<file path="src/rtl/move_score_collector_if.sv">
// Evaluator-in / result-out handshake bundle for move_score_collector.
// Optional macro EARLY_LAST_EN adds the in_last sideband on the input stream.
interface move_score_collector_if #(
  parameter int W = 6
) ();
  logic         in_valid;
  logic         in_ready;
  logic [W-1:0] in_score;
  logic [W-1:0] in_pos;
`ifdef EARLY_LAST_EN
  logic         in_last;
`endif
  logic         best_valid;
  logic         best_ready;
  logic [W-1:0] best_score;
  logic [W-1:0] best_pos;

`ifdef EARLY_LAST_EN
  modport master (
    output in_valid, in_score, in_pos, in_last, best_ready,
    input  in_ready, best_valid, best_score, best_pos
  );
  modport slave (
    input  in_valid, in_score, in_pos, in_last, best_ready,
    output in_ready, best_valid, best_score, best_pos
  );
`else
  modport master (
    output in_valid, in_score, in_pos, best_ready,
    input  in_ready, best_valid, best_score, best_pos
  );
  modport slave (
    input  in_valid, in_score, in_pos, best_ready,
    output in_ready, best_valid, best_score, best_pos
  );
`endif
endinterface

</file>
<file path="src/rtl/move_score_collector.sv">
// Fills a 64-entry score/position bank for the max-score arbiter tree and returns its winner.
// Optional macro EARLY_LAST_EN: a beat with in_last ends the sweep early.
module move_score_collector #(
  parameter int N_ENTRIES     = 64,
  parameter int W             = 6,
  parameter int SETTLE_CYCLES = 2
) (
  input  logic                   clk,
  input  logic                   rst,
  input  logic                   start,
  move_score_collector_if.slave  bus,
  output logic [N_ENTRIES*W-1:0] scores_flat,
  output logic [N_ENTRIES*W-1:0] pos_flat,
  output logic                   bank_valid,
  input  logic [W-1:0]           arb_score,
  input  logic [W-1:0]           arb_pos,
  output logic                   busy
);
  localparam int CW = $clog2(N_ENTRIES);
  localparam int SW = 4;
  localparam logic [CW-1:0] LAST_IDX    = CW'(N_ENTRIES - 1);
  localparam logic [SW-1:0] SETTLE_LOAD = SW'(SETTLE_CYCLES - 1);

  typedef enum logic [1:0] {
    IDLE    = 2'd0,
    FILL    = 2'd1,
    SETTLE  = 2'd2,
    PRESENT = 2'd3
  } state_e;

  state_e                 state_q, state_d;
  logic [CW-1:0]          cnt_q, cnt_d;
  logic [SW-1:0]          settle_q, settle_d;
  logic [N_ENTRIES*W-1:0] scores_q, scores_d;
  logic [N_ENTRIES*W-1:0] pos_q, pos_d;
  logic                   bank_valid_q, bank_valid_d;
  logic                   best_valid_q, best_valid_d;
  logic [W-1:0]           best_score_q, best_score_d;
  logic [W-1:0]           best_pos_q, best_pos_d;
  logic                   in_ready_q, in_ready_d;
  logic                   busy_q, busy_d;
  logic                   last_beat_s;

  // Position field of every entry preset to its own index.
  function automatic logic [N_ENTRIES*W-1:0] preset_pos();
    logic [N_ENTRIES*W-1:0] v;
    v = '0;
    for (int i = 0; i < N_ENTRIES; i++) begin
      v[W*i +: W] = W'(i);
    end
    return v;
  endfunction

  // Decides whether the current FILL transfer closes the sweep.
  always_comb begin
`ifdef EARLY_LAST_EN
    last_beat_s = (cnt_q == LAST_IDX) || bus.in_last;
`else
    last_beat_s = (cnt_q == LAST_IDX);
`endif
  end

  // Next-state, bank update and result capture.
  always_comb begin
    state_d      = state_q;
    cnt_d        = cnt_q;
    settle_d     = settle_q;
    scores_d     = scores_q;
    pos_d        = pos_q;
    bank_valid_d = bank_valid_q;
    best_valid_d = best_valid_q;
    best_score_d = best_score_q;
    best_pos_d   = best_pos_q;
    case (state_q)
      IDLE: begin
        if (start) begin
          scores_d     = '0;
          pos_d        = preset_pos();
          cnt_d        = '0;
          bank_valid_d = 1'b0;
          state_d      = FILL;
        end else begin
          state_d = IDLE;
        end
      end
      FILL: begin
        // A restart wins over a beat arriving on the same edge.
        if (start) begin
          scores_d     = '0;
          pos_d        = preset_pos();
          cnt_d        = '0;
          bank_valid_d = 1'b0;
          state_d      = FILL;
        end else if (bus.in_valid) begin
          scores_d[W*cnt_q +: W] = bus.in_score;
          pos_d[W*cnt_q +: W]    = bus.in_pos;
          if (last_beat_s) begin
            bank_valid_d = 1'b1;
            settle_d     = SETTLE_LOAD;
            state_d      = SETTLE;
          end else begin
            cnt_d   = cnt_q + CW'(1);
            state_d = FILL;
          end
        end else begin
          state_d = FILL;
        end
      end
      SETTLE: begin
        if (settle_q == SW'(0)) begin
          best_score_d = arb_score;
          best_pos_d   = arb_pos;
          best_valid_d = 1'b1;
          state_d      = PRESENT;
        end else begin
          settle_d = settle_q - SW'(1);
          state_d  = SETTLE;
        end
      end
      PRESENT: begin
        if (bus.best_ready) begin
          best_valid_d = 1'b0;
          bank_valid_d = 1'b0;
          state_d      = IDLE;
        end else begin
          state_d = PRESENT;
        end
      end
      default: begin
        state_d = IDLE;
      end
    endcase
    in_ready_d = (state_d == FILL);
    busy_d     = (state_d != IDLE);
  end

  // State and output registers with synchronous reset.
  always_ff @(posedge clk) begin
    if (rst) begin
      state_q      <= IDLE;
      cnt_q        <= '0;
      settle_q     <= '0;
      scores_q     <= '0;
      pos_q        <= preset_pos();
      bank_valid_q <= 1'b0;
      best_valid_q <= 1'b0;
      best_score_q <= '0;
      best_pos_q   <= '0;
      in_ready_q   <= 1'b0;
      busy_q       <= 1'b0;
    end else begin
      state_q      <= state_d;
      cnt_q        <= cnt_d;
      settle_q     <= settle_d;
      scores_q     <= scores_d;
      pos_q        <= pos_d;
      bank_valid_q <= bank_valid_d;
      best_valid_q <= best_valid_d;
      best_score_q <= best_score_d;
      best_pos_q   <= best_pos_d;
      in_ready_q   <= in_ready_d;
      busy_q       <= busy_d;
    end
  end

  assign scores_flat    = scores_q;
  assign pos_flat       = pos_q;
  assign bank_valid     = bank_valid_q;
  assign busy           = busy_q;
  assign bus.in_ready   = in_ready_q;
  assign bus.best_valid = best_valid_q;
  assign bus.best_score = best_score_q;
  assign bus.best_pos   = best_pos_q;
endmodule

</file>
<file path="src/flat_wrapper.sv">
// flat-port wrapper written by rule: the top's interface ports become plain ports
module move_score_collector_flat 
#(
  parameter int N_ENTRIES     = 64,
  parameter int W             = 6,
  parameter int SETTLE_CYCLES = 2
)
  (clk, rst, start, scores_flat, pos_flat, bank_valid, arb_score, arb_pos, busy, bus_in_valid, bus_in_score, bus_in_pos, bus_best_ready, bus_in_ready, bus_best_valid, bus_best_score, bus_best_pos);
  move_score_collector_if #(.W(W)) bus_i ();
  input  logic clk;
  input  logic rst;
  input  logic start;
  output logic [N_ENTRIES*W-1:0] scores_flat;
  output logic [N_ENTRIES*W-1:0] pos_flat;
  output logic bank_valid;
  input  logic [W-1:0] arb_score;
  input  logic [W-1:0] arb_pos;
  output logic busy;
  input wire logic [$bits(bus_i.in_valid)-1:0] bus_in_valid;
  input wire logic [$bits(bus_i.in_score)-1:0] bus_in_score;
  input wire logic [$bits(bus_i.in_pos)-1:0] bus_in_pos;
  input wire logic [$bits(bus_i.best_ready)-1:0] bus_best_ready;
  output wire logic [$bits(bus_i.in_ready)-1:0] bus_in_ready;
  output wire logic [$bits(bus_i.best_valid)-1:0] bus_best_valid;
  output wire logic [$bits(bus_i.best_score)-1:0] bus_best_score;
  output wire logic [$bits(bus_i.best_pos)-1:0] bus_best_pos;
  assign bus_i.in_valid = bus_in_valid;
  assign bus_i.in_score = bus_in_score;
  assign bus_i.in_pos = bus_in_pos;
  assign bus_i.best_ready = bus_best_ready;
  assign bus_in_ready = bus_i.in_ready;
  assign bus_best_valid = bus_i.best_valid;
  assign bus_best_score = bus_i.best_score;
  assign bus_best_pos = bus_i.best_pos;
  move_score_collector #(.N_ENTRIES(N_ENTRIES), .W(W), .SETTLE_CYCLES(SETTLE_CYCLES)) u_core (.clk(clk), .rst(rst), .start(start), .bus(bus_i), .scores_flat(scores_flat), .pos_flat(pos_flat), .bank_valid(bank_valid), .arb_score(arb_score), .arb_pos(arb_pos), .busy(busy));
endmodule
</file>
<file path="config.mk">
export PLATFORM = asap7
export DESIGN_NAME = move_score_collector_flat
export DESIGN_NICKNAME = d
export VERILOG_FILES = /design/src/rtl/move_score_collector_if.sv /design/src/rtl/move_score_collector.sv /design/src/flat_wrapper.sv
export SDC_FILE = /design/constraint.sdc
export NUM_CORES = 2
export LEC_CHECK = 0
export ABC_AREA = 1
export BUFFER_PORTS_ARGS = -buffer_cell BUFx2_ASAP7_75t_R
export CORE_ASPECT_RATIO = 0.6
export CORE_MARGIN = 1
export CORE_UTILIZATION = 40
export CORNER = TC
export CTS_CLUSTER_SIZE = 28
export DETAILED_ROUTE_END_ITERATION = 8
export PLACE_DENSITY = 0.63
export RECOVER_POWER = 100
export SLEW_MARGIN = 20
export SYNTH_ARGS = -nofsm -noshare
export SYNTH_HDL_FRONTEND = slang
export SYNTH_SLANG_ARGS = --single-unit
</file>
<file path="constraint.sdc">
# times in ps, capacitances in fF
create_clock -name clk -period 800 [get_ports clk]
set_input_delay 120 -clock clk [delete_from_list [all_inputs] [get_ports clk]]
set_output_delay 120 -clock clk [all_outputs]
set_load 2 [all_outputs]
</file>
==> results.tsv <==
stage	metric	value	unit
clock_network	CTS tree	done	
setup_path	Worst EP required	884	ps
pwr	Pleak	641	nW
logic_synthesis	Synthesized Nets	5171	
logic_synthesis	Mapped Area	609	um^2
grt	M4 GRT Util	9.58	%
grt	GRT overflow	0	
clock_network	CTS resizes	0	
timing	Final period util	95.3	%
timing	Final Hold Viols	0	
logic_synthesis	post-synthesis sequential area ratio	38.1	%
grt	GR M2 Demand/Resource	39.1	%
setup_path	Worst Setup SP	u_core.cnt_q[0]	
timing	final setup skew	8.71	ps
clock_network	Clock Path Buffers	3	
routing	initial DRC count	859	
routing	WL final	24400	um
layout	Final Util	45.6	%
clock_network	postcts setup bufs	0	
grt	total track usage	16.5	%
setup_path	Register-to-Register Path Depth	13	
layout	Final nets	5839	
timing	Final WS setup	37.8	ps
setup_path	Max Fanout on Critical Path	24	
placement	# port buffers	812	
setup_path	R2R Path End	u_core.pos_flat[102]	
clock_network	clk sinks	796	
placement	RePlAce Congestion	0.669	
setup_path	worst-path cell chain	AOI21x1, NAND2x1, OAI21x1, XOR2x2, NAND2x1, NAND2x2, NOR2x1, NAND2x2, NOR2x2, NOR2x1, INVx1, NAND2x1, NAND2x2	
layout	Final Non-Filler Cells	6177	
logic_synthesis	Yosys cell types	36	
layout	Layout area overhead	12.9	%
timing	fin crit period	762	ps
run_status	failing checks	slew limit	
placement	DP Cell Count	6094	
logic_synthesis	Ys Warns	1	
setup_path	Setup crit end kind	flip-flop	
routing	WL/cell	3.95	um
hold_path	Hold Crit Depth	2	
floorplan	die height	32.2	um
routing	DRT Pass-1 Iters	6	
timing	Worst Tran Pin Value	422	ps
routing	via count	50258	
run	max-cap check violation count	0	
pwr	Pwr Total	2.65	mW
timing	setup TNS	0	ps
run_status	outcome	complete, but fails checks	
layout	share of cells above drive strength 1	27.3	%
floorplan	initial core utilization	40.4	%
logic_synthesis	syn_area_per_cell	0.118	um^2
logic_synthesis	Syn Inst Count	5142	
clock_network	clock-pin slew on the worst setup and hold paths	20	ps
clock_network	Max H-tree Level	2	
grt	M3 Use GR	29.7	%
grt	gr busiest metal	M2	
hold_path	min-delay src	arb_pos[0]	
setup_path	Largest stage delay, worst path	131	ps
timing	Slew headroom	-31.8	%
logic_synthesis	Seq cells post-synth	796	
timing	max-slew violation count	83	
placement	worst slack, placed	105	ps
routing	Vias/cell	8.14	
pwr	Power Density	3850	nW/um^2
clock_network	Skew-Pair Late Insertion Delay	92	ps
routing	residual DRC count	0	
grt	largest net degree at the start of global routing	111	
setup_path	Reg-to-Reg Start	u_core.cnt_q[0]	
setup_path	Arrival @ worst endpoint	846	ps
floorplan	io pins	813	
setup_path	slowest CP cell	DFFHQNx1	
clock_network	hold_buf cts	0	
clock_network	Inserted Clock Buffers	43	
timing	Max Clock Freq	1.31	GHz
timing	endpoints failing setup	0	
grt	first-pass GRT wire length	31800	um
floorplan	die area	1690	um^2
setup_path	R2R Setup Slk	38	ps
timing	RSZ-0062 raised after global routing	false	
floorplan	Core Region	1510	um^2
layout	Antenna diodes	0	
setup_path	crit start category	flip-flop	
pwr	maximum vdd drop	2100	uV
clock_network	CTS Root Cell	BUFx16f	
hold_path	Hold Crit Class	in -> reg	
routing	ANT nets after route	0	
floorplan	die span in x	52.4	um
placement	HPWL after detailed placement	18900	um
floorplan	FP Rows	111	
setup_path	CP Class	reg -> reg	
hold_path	Worst Hold End	u_core.bus.best_pos[0]	
grt	vias in the first global route	40937	
==> synth_stat cells <==
library cell	number	area share (%)
NAND3x1	131	3.4
OAI21x1	200	3.8
AND5x2	1	0.048
AND3x1	158	2.3
OAI22x1	4	0.096
AO21x1	203	2.9
BUFx4f	4	0.077
AND2x2	324	4.7
AOI21x1	493	9.4
BUFx2	232	2.8
OR3x1	15	0.22
XNOR2x2	2	0.053
AO221x1	6	0.14
NAND3x2	1	0.048
AND5x1	1	0.019
BUFx3	28	0.40
INVx1	929	6.7
AND4x1	21	0.35
NAND2x1	826	12
INVx2	20	0.19
BUFx6f	7	0.17
NAND2x2	14	0.34
AO22x1	4	0.086
NOR2x1	391	5.6
AND2x4	1	0.024
AOI22x1	3	0.072
NOR2x2	20	0.48
XOR2x2	6	0.16
OR4x1	9	0.15
OR2x2	6	0.086
OA21x2	246	4.1
DFFHQNx1	796	38
AOI211x1	18	0.52
OA211x2	3	0.057
NOR3x1	18	0.47
AO31x2	1	0.038
==> placed cells by master (no fill, tap or decap), types with 2 or more instances in the layout <==
cell type  count
AOI21x1      493
AOI211x1      18
AO21x1       203
OAI22x1        4
OR2x2          6
XNOR2x2        2
AO221x1        6
BUFx4f         6
AO22x1         4
OR4x1          9
XOR2x2         6
AND3x1       158
BUFx24        42
NAND2x2        7
NOR2x2         9
INVx3          7
OA21x2       246
AND4x1        21
NOR3x1        18
BUFx2        847
OA211x2        3
AND2x2       325
OR3x1         15
BUFx10         3
BUFx16f        7
OAI21x1      200
NOR2x1       402
INVx1        935
BUFx3         44
INVx2         13
NAND2x1      833
DFFHQNx1     796
NAND3x1      131
BUFx6f         9
AOI22x1        3
==> report_power, final <==
part / total, mW / switching (mW) / internal [mW]
Combinational: 0.371 / 0.281 / 0.0897
Clock: 1.06 / 0.454 / 0.608
Sequential: 1.21 / 0.0101 / 1.20
==> sequential cells by signal (all words and copies together), names as in the netlist <==
| register | cells |
|---|---|
| u_core.bank_valid | 1 |
| u_core.bus.best_pos | 6 |
| u_core.bus.best_score | 6 |
| u_core.bus.best_valid | 1 |
| u_core.bus.in_ready | 1 |
| u_core.busy | 1 |
| u_core.cnt_q | 6 |
| u_core.pos_flat | 384 |
| u_core.scores_flat | 384 |
| u_core.settle_q | 4 |
| u_core.state_q | 2 |
==> cell type report <==
cell class | instances | area [um^2]
Timing Repair Buffer | 894 | 67.4
Tap cell | 335 | 9.77
Fill cell | 8008 | 821
Clock inverter | 12 | 1.94
Sequential cell | 796 | 232
Inverter | 949 | 41.7
Clock buffer | 65 | 21.6
Multi-Input combinational cell | 3126 | 313
==> metrics by stage <==
step / hold slack, ps / cell area (um^2)
finish: 46.5 / 688
global route: 43.6 / 688
CTS: 37.6 / 688
detailed placement: 51.9 / 665
global placement: 51.7 / 665
floorplan: 50.1 / 609
==> worst max path at each step <==
stage          slack, ps  depth (start not counted)                   end
3_3_place_gp         114                         12  u_core.pos_flat[363]
6_report              38                         13  u_core.pos_flat[102]
5_1_grt               31                         13  u_core.pos_flat[102]
2_1_floorplan        313                         14  u_core.pos_flat[106]
4_1_cts               99                         12  u_core.pos_flat[364]
3_5_place_dp         105                         12  u_core.pos_flat[364]
==> worst max-delay path, delay by kind of cell, from the launching register on <==
family	cells	cell delay, ps
AO/OA/AOI/OAI	2	79
XOR/XNOR	1	58
buffers and inverters	1	40
AND/OR/NAND/NOR	9	427
flip-flops	1	131
==> logic make-up (layout without fill, tap and decap cells) <==
logic type                Yosys count  after routing  share of synthesized area, %
DFF                               796            796                          38.1
and+or+nand+nor                  1937           1937                          30.1
AOI/OAI and AO/OA                1181           1181                          21.3
xor gates and xnor gates            8              8                         0.211
buffers and inverters            1220           1920                          10.3
==> per-layer routing <==
layer  wire length (um)  vias to the layer above  share of wire, %
M1                    -                    17186                 -
M2                 9250                    27741                38
M3                10300                     4431                42
M4                 3910                      850                16
M5                  851                       48               3.5
M6                  100                        2              0.41
M7                    0                        -                 0
Note: power is estimated with default switching activity, not from simulation.
